<file path="src/rtl/polar_pkg.sv">
// Shared definitions for the SCAN polar decoder front end.
//   Q, P, N : default LLR width, group width and code length
//   G       : groups per frame for the defaults
//   GW      : group-index width for the defaults (at least 1 bit)
//   llr_t   : one signed channel LLR
//   idx_w() : index width for a count of items, never below 1 bit
package polar_pkg;

  localparam int unsigned Q = 6;
  localparam int unsigned P = 128;
  localparam int unsigned N = 1024;
  localparam int unsigned G = N / P;

  function automatic int unsigned idx_w(input int unsigned count);
    return (count > 1) ? $clog2(count) : 1;
  endfunction

  localparam int unsigned GW = idx_w(G);

  typedef logic signed [Q-1:0] llr_t;

endpackage

</file>
<file path="src/rtl/llr_shift_bank.sv">
// One P*Q-bit LLR bank filled by shifting.
//   clk      : clock
//   clr      : synchronous clear of the whole bank
//   shift_en : shift the bank down by LANES*Q bits and insert ins at the top
//   ins      : LANES LLRs, lane 0 in the low bits (earliest in channel order)
//   data     : bank contents; after P/LANES shifts the first LLR sits at [Q-1:0]
module llr_shift_bank #(
  parameter int unsigned Q     = 6,
  parameter int unsigned P     = 128,
  parameter int unsigned LANES = 1
) (
  input  logic               clk,
  input  logic               clr,
  input  logic               shift_en,
  input  logic [LANES*Q-1:0] ins,
  output logic [P*Q-1:0]     data
);

  generate
    if (LANES == P) begin : g_full_width
      always_ff @(posedge clk) begin
        if (clr)           data <= '0;
        else if (shift_en) data <= ins;
      end
    end else begin : g_shift
      always_ff @(posedge clk) begin
        if (clr)           data <= '0;
        else if (shift_en) data <= {ins, data[P*Q-1:LANES*Q]};
      end
    end
  endgenerate

endmodule

</file>
<file path="src/rtl/llr_frame_buffer.sv">
// Serial-to-parallel channel LLR buffer with two ping-pong banks.
//   clk, rst            : clock, synchronous active-high reset
//   in_valid/in_ready   : input beat handshake, LANES LLRs per beat on in_llr
//   in_last             : final beat of a frame, checked for alignment
//   out_valid/out_ready : group handshake towards the decoder
//   out_llr             : P LLRs, LLR k at [(k+1)Q-1:kQ]
//   out_group           : group index within the frame
//   out_last            : group is the last of its frame
//   frame_err           : sticky misaligned in_last flag, cleared by rst only
module llr_frame_buffer
  import polar_pkg::idx_w;
#(
  parameter int unsigned Q     = polar_pkg::Q,
  parameter int unsigned P     = polar_pkg::P,
  parameter int unsigned N     = polar_pkg::N,
  parameter int unsigned LANES = 1
) (
  input  logic                      clk,
  input  logic                      rst,
  input  logic                      in_valid,
  output logic                      in_ready,
  input  logic [LANES*Q-1:0]        in_llr,
  input  logic                      in_last,
  output logic                      out_valid,
  input  logic                      out_ready,
  output logic [P*Q-1:0]            out_llr,
  output logic [idx_w(N/P)-1:0]     out_group,
  output logic                      out_last,
  output logic                      frame_err
);

  localparam int unsigned G     = N / P;
  localparam int unsigned GW    = idx_w(G);
  localparam int unsigned BEATS = P / LANES;
  localparam int unsigned BW    = idx_w(BEATS);

  generate
    if (N % P != 0) begin : g_bad_n
      $error("llr_frame_buffer: N must be a multiple of P");
    end
    if (LANES == 0 || (LANES & (LANES - 1)) != 0 || P % LANES != 0) begin : g_bad_lanes
      $error("llr_frame_buffer: LANES must be a power of two dividing P");
    end
  endgenerate

  logic [BW-1:0] beat_cnt;
  logic [GW-1:0] grp_cnt;
  logic          fill_ptr;
  logic          rd_ptr;
  logic [1:0]    full_cnt;
  logic [GW-1:0] bank_grp [2];
  logic [1:0]    bank_last;
  logic [P*Q-1:0] bank_data [2];

  logic in_acc, out_acc, beat_end, frame_end, bad_last, grp_done;
  logic [1:0] shift_en;

  assign in_ready  = !rst && (full_cnt < 2'd2);
  assign out_valid = (full_cnt != 2'd0);
  assign out_llr   = bank_data[rd_ptr];
  assign out_group = bank_grp[rd_ptr];
  assign out_last  = bank_last[rd_ptr];

  always_comb begin
    in_acc    = in_valid && in_ready;
    out_acc   = out_valid && out_ready;
    beat_end  = (beat_cnt == BW'(BEATS - 1));
    frame_end = beat_end && (grp_cnt == GW'(G - 1));
    // A misplaced in_last discards the partial bank even on a group's last beat.
    bad_last  = in_acc && in_last && !frame_end;
    grp_done  = in_acc && beat_end && !bad_last;
    shift_en  = '0;
    shift_en[fill_ptr] = in_acc;
  end

  for (genvar b = 0; b < 2; b++) begin : g_bank
    llr_shift_bank #(
      .Q(Q),
      .P(P),
      .LANES(LANES)
    ) u_bank (
      .clk(clk),
      .clr(rst),
      .shift_en(shift_en[b]),
      .ins(in_llr),
      .data(bank_data[b])
    );
  end

  always_ff @(posedge clk) begin
    if (rst) begin
      beat_cnt  <= '0;
      grp_cnt   <= '0;
      fill_ptr  <= 1'b0;
      rd_ptr    <= 1'b0;
      full_cnt  <= '0;
      bank_grp  <= '{default: '0};
      bank_last <= '0;
      frame_err <= 1'b0;
    end else begin
      if (in_acc) begin
        if (bad_last || beat_end) beat_cnt <= '0;
        else                      beat_cnt <= beat_cnt + 1'b1;
      end

      if (bad_last) begin
        grp_cnt   <= '0;
        frame_err <= 1'b1;
      end else if (grp_done) begin
        grp_cnt             <= (grp_cnt == GW'(G - 1)) ? '0 : grp_cnt + 1'b1;
        fill_ptr            <= ~fill_ptr;
        bank_grp[fill_ptr]  <= grp_cnt;
        bank_last[fill_ptr] <= (grp_cnt == GW'(G - 1));
      end

      if (out_acc) rd_ptr <= ~rd_ptr;

      if (grp_done && !out_acc)      full_cnt <= full_cnt + 2'd1;
      else if (!grp_done && out_acc) full_cnt <= full_cnt - 2'd1;
    end
  end

endmodule

</file>
<file path="config.mk">
export PLATFORM = asap7
export DESIGN_NAME = llr_frame_buffer
export DESIGN_NICKNAME = d
export VERILOG_FILES = /design/src/rtl/polar_pkg.sv /design/src/rtl/llr_shift_bank.sv /design/src/rtl/llr_frame_buffer.sv
export SDC_FILE = /design/constraint.sdc
export NUM_CORES = 2
export LEC_CHECK = 0
export ABC_AREA = 1
export BUFFER_PORTS_ARGS = -buffer_cell BUFx2_ASAP7_75t_R
export CORE_UTILIZATION = 45
export CORNER = TC
export CTS_BUF_LIST = BUFx4_ASAP7_75t_R BUFx8_ASAP7_75t_R
export DETAILED_ROUTE_END_ITERATION = 6
export HOLD_SLACK_MARGIN = 12.0
export PLACE_DENSITY = 0.77
export SYNTH_ARGS = -nofsm -noshare
export SYNTH_HDL_FRONTEND = slang
export SYNTH_SLANG_ARGS = --single-unit
</file>
<file path="constraint.sdc">
# times in ps, capacitances in fF
create_clock -name clk -period 570 [get_ports clk]
set_input_delay 28.5 -clock clk [delete_from_list [all_inputs] [get_ports clk]]
set_output_delay 28.5 -clock clk [all_outputs]
set_load 5 [all_outputs]
</file>
# Yosys cells after proc, flatten, opt, wreduce, memory -nomap -nowiden
# Cells that the tools add are included.
classes:
  bitwise: 6
  addsub: 4
  n_eq_ne: 2
  n_lt_le_gt_ge: 7
  mux: 18
  n_reduce_logical: 22
op_table:
  columns: ["operator", "count"]
  rows:
  - ["two-way mux 768 bit", 3]
  - ["two-way mux 3 bit", 5]
  - ["logical AND 1 bit", 12]
  - ["adder 7 x 1 -> 7 bit, second input constant", 1]
  - ["equality test 7 bit, second input constant", 1]
  - ["two-way mux 7 bit", 1]
  - ["bitwise mux 6 bit", 1]
  - ["logical NOT 1 bit", 5]
  - ["greater-or-equal comparator 2 bit, second input constant", 2]
  - ["less-than comparator 1 x 2 -> 1 bit, second input constant", 2]
  - ["two-way mux 2 bit", 2]
  - ["inverter 1 -> 2 bit", 2]
  - ["nonzero test 2 bit", 2]
  - ["adder 3 x 1 -> 3 bit, second input constant", 1]
  - ["demux 3 bit (select 1 bit)", 1]
  - ["equality test 3 bit, second input constant", 1]
  - ["two-way mux 1 bit", 3]
  - ["inverter 1 bit", 3]
  - ["adder 2 x 1 -> 2 bit, second input constant", 1]
  - ["bitwise AND 2 bit", 1]
  - ["bitwise mux 2 bit", 1]
  - ["less-than comparator 2 x 1 -> 1 bit, second input constant", 1]
  - ["less-than comparator 2 bit, second input constant", 1]
  - ["AND reduction 2 bit", 1]
  - ["5 further kinds", 5]
totals:
  inputBits: 11
  elab_cells: 70
  regBits: 1559

# Depth between registers and ports, before layout
depth:
  depth_word: 11
  mapped_depth: 10
  ltp_nobuf: 10

# Hierarchy
# A second synthesis with hierarchy kept.
unflattened:
  hier_cells: 10051
  hier_area_um2: 1196.260
modules_own_cells:
  columns: ["module", "n_inst", "seq_area_each_um2", "area_per_inst_um2", "cells_each"]
  rows:
  - ["llr_shift_bank", 2, 223.949, 515.607, 4097]
  - ["llr_frame_buffer", 1, 6.707, 165.046, 1857]

# Worst setup path after synthesis
# OpenSTA, ideal clock, no wires.
synth_path:
  kind: "reg-to-reg"
  from: "register full_cnt[1]"
  to: "register bank_grp[3] (netlist name)"
  path_slack_ps: 254.4
  setup_time_ps: 21.6
  path_buffers: 0
  path_stages_with_launch: 10
  period_less_slack_ps: 315.6
  required_time_ps: 548.4
  arrival_time_ps: 294.0
  cell_sequence: "DFFHQNx1 > INVx3 > NOR2x2 > NAND2x2 > INVx3 > NAND2x2 > NOR2x1 > NAND2x1 > OAI21x1 > AOI21x1"
synth_between:
  elab_chain_len: 8
synth_rtl:
  columns: ["item", "line", "text"]
  rows:
  - ["start: declaration", "llr_frame_buffer.sv:50", "logic [1:0] full_cnt;"]
  - ["start signal: assignment", "llr_frame_buffer.sv:118", "if (grp_done && !out_acc) full_cnt <= full_cnt + 2'd1;"]
  - ["start signal: assignment", "llr_frame_buffer.sv:119", "else if (!grp_done && out_acc) full_cnt <= full_cnt - 2'd1;"]
  - ["less-than comparator 2 bit (*)", "llr_frame_buffer.sv:58", "assign in_ready = !rst && (full_cnt < 2'd2);"]
  - ["logical AND 1 bit (*)", "llr_frame_buffer.sv:58", null]
  - ["net in_ready", "llr_frame_buffer.sv:21", "output logic in_ready,"]
  - ["logical AND 1 bit (*)", "llr_frame_buffer.sv:65", "in_acc = in_valid && in_ready;"]
  - ["logical AND 1 bit (2 in series)", "llr_frame_buffer.sv:70", "bad_last = in_acc && in_last && !frame_end;"]
  - ["logical NOT 1 bit", "llr_frame_buffer.sv:71", "grp_done = in_acc && beat_end && !bad_last;"]
  - ["logical AND 1 bit", "llr_frame_buffer.sv:71", null]
  - ["AND reduction 2 bit (no source line) (*)", null, null]
  - ["end signal: indexed assignment", "llr_frame_buffer.sv:112", "bank_grp[fill_ptr] <= grp_cnt;"]
  - ["end: declaration", "llr_frame_buffer.sv:51", "logic [GW-1:0] bank_grp [2];"]
# Mark *: on every way through the listed nets, which the timed path passes. The rest lies on a longest branch.
# A chain may end at the register's enable or synchronous reset.

# Worst setup path in the final report
layout_path:
  from: "register rd_ptr"
  to: "output port out_llr[663]"
layout_between:
  elab_chain_len: 4
layout_rtl:
  columns: ["item", "line", "text"]
  rows:
  - ["start: declaration", "llr_frame_buffer.sv:49", "logic rd_ptr;"]
  - ["start signal: assignment", "llr_frame_buffer.sv:116", "if (out_acc) rd_ptr <= ~rd_ptr;"]
  - ["inverter 1 -> 2 bit (implied by the code)", "llr_frame_buffer.sv:60", "assign out_llr = bank_data[rd_ptr];"]
  - ["two-way mux 768 bit (implied by the code) (3 in series)", "llr_frame_buffer.sv:60", null]
  - ["end: declaration", "llr_frame_buffer.sv:26", "output logic [P*Q-1:0] out_llr,"]
# No other way between the ends. The select of a mux whose other input is x is not followed.

==> flow_summary.yaml <==
outcome:
  status: "finished with violations"
  failed_checks: "slew limit"
synthesis:
  syn_area_um2: 1032
  synth_compound_area_frac: 0.2431
  synth_xor_area_frac: 0.0001554
  syn_inst: 8512
  yosysMostFrequentCell: "INVx1"
  syn_nets: 8523
  ys_seq_area_frac: 0.4405
  ys.warnings.count: 1
  synth_area_leaders: "DFFHQNx1, OA211x2, NAND2x1"
  synth_comb_area_leader: "compound AO/OA/AOI/OAI gates"
  yosys.area_share.simple: 0.2006
  yosys.cell_types.count: 21
  ys_ff_latch: 1559
  yosysTopAreaCell: "DFFHQNx1"
  postSynthAreaPerCell_um2: 0.1213
  synth-main-ff-cell: "DFFHQNx1"
  synthArstFlopShare: 0
  synth-adder-area-share: 0
  synth_top_area_share: 0.4405
  synthTopCellsByCount: "INVx1, DFFHQNx1, NAND2x1"
clock_network:
  cts_resized: 0
  numCtsBuffers: 186
  clkTransAtPathRegs_ps: 15
  cts_tree: "built"
  htree_num_levels: 4
  root_buffer: "BUFx8"
  cts_max_path_buffers: 3
  cts_sinks: 1559
  insertion_delay_ps: 116
floorplan:
  dieArea_um2: 2489
  die_h_um: 49.89
  start_util: 0.4514
  fp-row-count: 177
  core_um2: 2286
  die_width_um: 49.89
  pin_count: 786
drt:
  ant_nets: 0
  initialDrtViolationCount: 2676
  avgViaCountPerCell: 7.540
  wl_m2_um: 8404
  firstDrtPassIters: 5
  highest_layer: "M6"
  route.m3.wl_um: 11200
  post-route-drc-count: 0
  finalWirelength_um: 23940
  wl_m4_um: 3540
  wl_per_cell_um: 2.498
  vias: 72250
timing:
  setup_viol_count_final: 0
  drv_slew: 151
  fin_worst_skew_ps: 11.73
  finalSetupTns_ps: 0
  final_hold_viol_count: 0
  period_minus_slack_ps: 521.0
  fmax_mhz: 1919
  rsz0062_at_grt: "no"
  max_slew.worst_pin.slew_ps: 408.1
  slew_headroom: -0.2753
  fin_crit_sh: 0.9140
pwr:
  p_leak_nw: 1096
  pwr_density_cell_nw_per_um2: 6256
  worst_ir_drop_vdd_mv: 2.827
  total_power_mw: 7.036
critical_path:
  crit_required_ps: 542
  critPathKind: "reg2out"
  cp_max_fo: 110
  crit_path_start_kind: "flop"
  arrival_ps: 493
  end_kind: "output port"
layout:
  drive_gt1_frac: 0.3140
  nets: 9016
  final_cell_area_um2: 1125
  areaGrowthSynthToFinish_pct: 8.957
  insertedDiodeCount: 0
grt:
  grt_max_degree: 166
  overflow: 0
  grt_usage: 0.1109
  grt_pass1_vias: 65433
  grt_first_pass_wirelength_um: 35940
placement:
  hpwl_um: 16620
  portBuffers: 785
  place_congestion: 0.5881
  postPlaceCellArea_um2: 1069
hold_path:
  hp-class: "in2reg"
job:
  max_cap_viol_count: 0
==> cell usage in the layout (no fill, tap or decap), types with 2 or more instances in the layout <==
master / netlist / routed
OAI21x1: 11 / 11
AOI21x1: 17 / 17
BUFx4: 0 / 56
CKINVDCx8: 0 / 4
AO21x1: 774 / 774
BUFx10: 0 / 21
BUFx24: 0 / 2
AND2x2: 5 / 5
BUFx6f: 0 / 37
NAND3x1: 3 / 3
INVx4: 0 / 8
NAND2x1: 1552 / 1552
NOR2x1: 779 / 779
BUFx2: 616 / 850
INVx1: 1564 / 1563
DFFHQNx1: 1559 / 1558
OA21x2: 5 / 5
NOR3x1: 3 / 3
INVx2: 0 / 9
NAND2x2: 3 / 3
NOR2x2: 3 / 3
INVx3: 2 / 7
AND3x1: 9 / 9
OA211x2: 1538 / 1538
BUFx3: 64 / 78
BUFx8: 0 / 238
==> registers in the layout, indices dropped and copies added (netlist names) <==
| signal | flops |
|---|---|
| bank_grp | 6 |
| g_bank.u_bank.data | 1536 |
| grp_cnt | 3 |
| bank_last | 2 |
| beat_cnt | 7 |
| full_cnt | 2 |
| rd_ptr | 1 |
| frame_err | 1 |
| fill_ptr | 1 |
==> layout make-up <==
class	count	area, um2
clock inverter	28	3.601
sequential	1559	454.6
inverter	1566	68.60
clock buffer	294	47.36
multi-input combinational	4704	458.1
tap	443	12.92
timing repair buffer	988	79.34
fill	10834	1162
==> metrics by stage <==
| stage | instances | hold slack, ps | setup slack (ps) | utilization |
|---|---|---|---|---|
| final | 9582 | 33.26 | 48.99 | 0.4918 |
| after global routing | 9582 | 19.34 | 26.56 | 0.4918 |
| after floorplan | 8512 | 23.21 | 254.4 | - |
| after global placement | 9195 | 52.23 | 159.8 | 0.4675 |
| after detailed placement | 9195 | 52.21 | 152.9 | 0.4675 |
| after CTS | 9582 | 12.56 | 46.18 | 0.4918 |
==> timing repair <==
| action | in CTS | in global routing |
|---|---|---|
| hold endpoints to repair | 31 | 0 |
| setup buffers | 0 | 0 |
| hold buffers | 65 | 0 |
==> kinds of logic (layout without fill, tap and decap cells) <==
| group | after synthesis | after routing |
|---|---|---|
| buffers and inverters | 2249 | 2876 |
| DFF | 1559 | 1559 |
| xor gates and xnor gates | 1 | 1 |
| AOI/OAI and AO/OA | 2345 | 2345 |
| and+or+nand+nor | 2358 | 2358 |
==> where the power goes <==
group	internal [mW]	switching, mW	total [mW]
clock	1.60	1.20	2.79
combinational	0.301	0.482	0.784
sequential	3.38	0.0783	3.46
total	5.28	1.76	7.04
==> path summary, 6_finish.rpt <==
check | cells past startpoint | slack [ps] | end | from
hold / removal | 8 | 33 | g_bank[0].u_bank.data[762] | in_llr[0]
hold reg to reg | 1 | 52 | bank_last[0] | bank_last[0]
setup / recovery | 4 | 49 | out_llr[663] | rd_ptr
setup reg to reg | 7 | 75 | g_bank[1].u_bank.data[63] | full_cnt[1]
==> routing by layer <==
metal | up-vias | GRT usage
M3 | 4526 | 0.2154
M1 | 28303 | -
M5 | 32 | 0.02298
M7 | - | 0
M6 | 0 | 0.0008845
M4 | 720 | 0.04699
M2 | 38669 | 0.2581
==> critical path, stage by stage (launching register included) <==
cell and delay [ps]:
DFFHQNx3 123, BUFx10 62, NOR2x1 42, AO21x1 34
BUFx2 31
(Power assumes the default switching activity.)
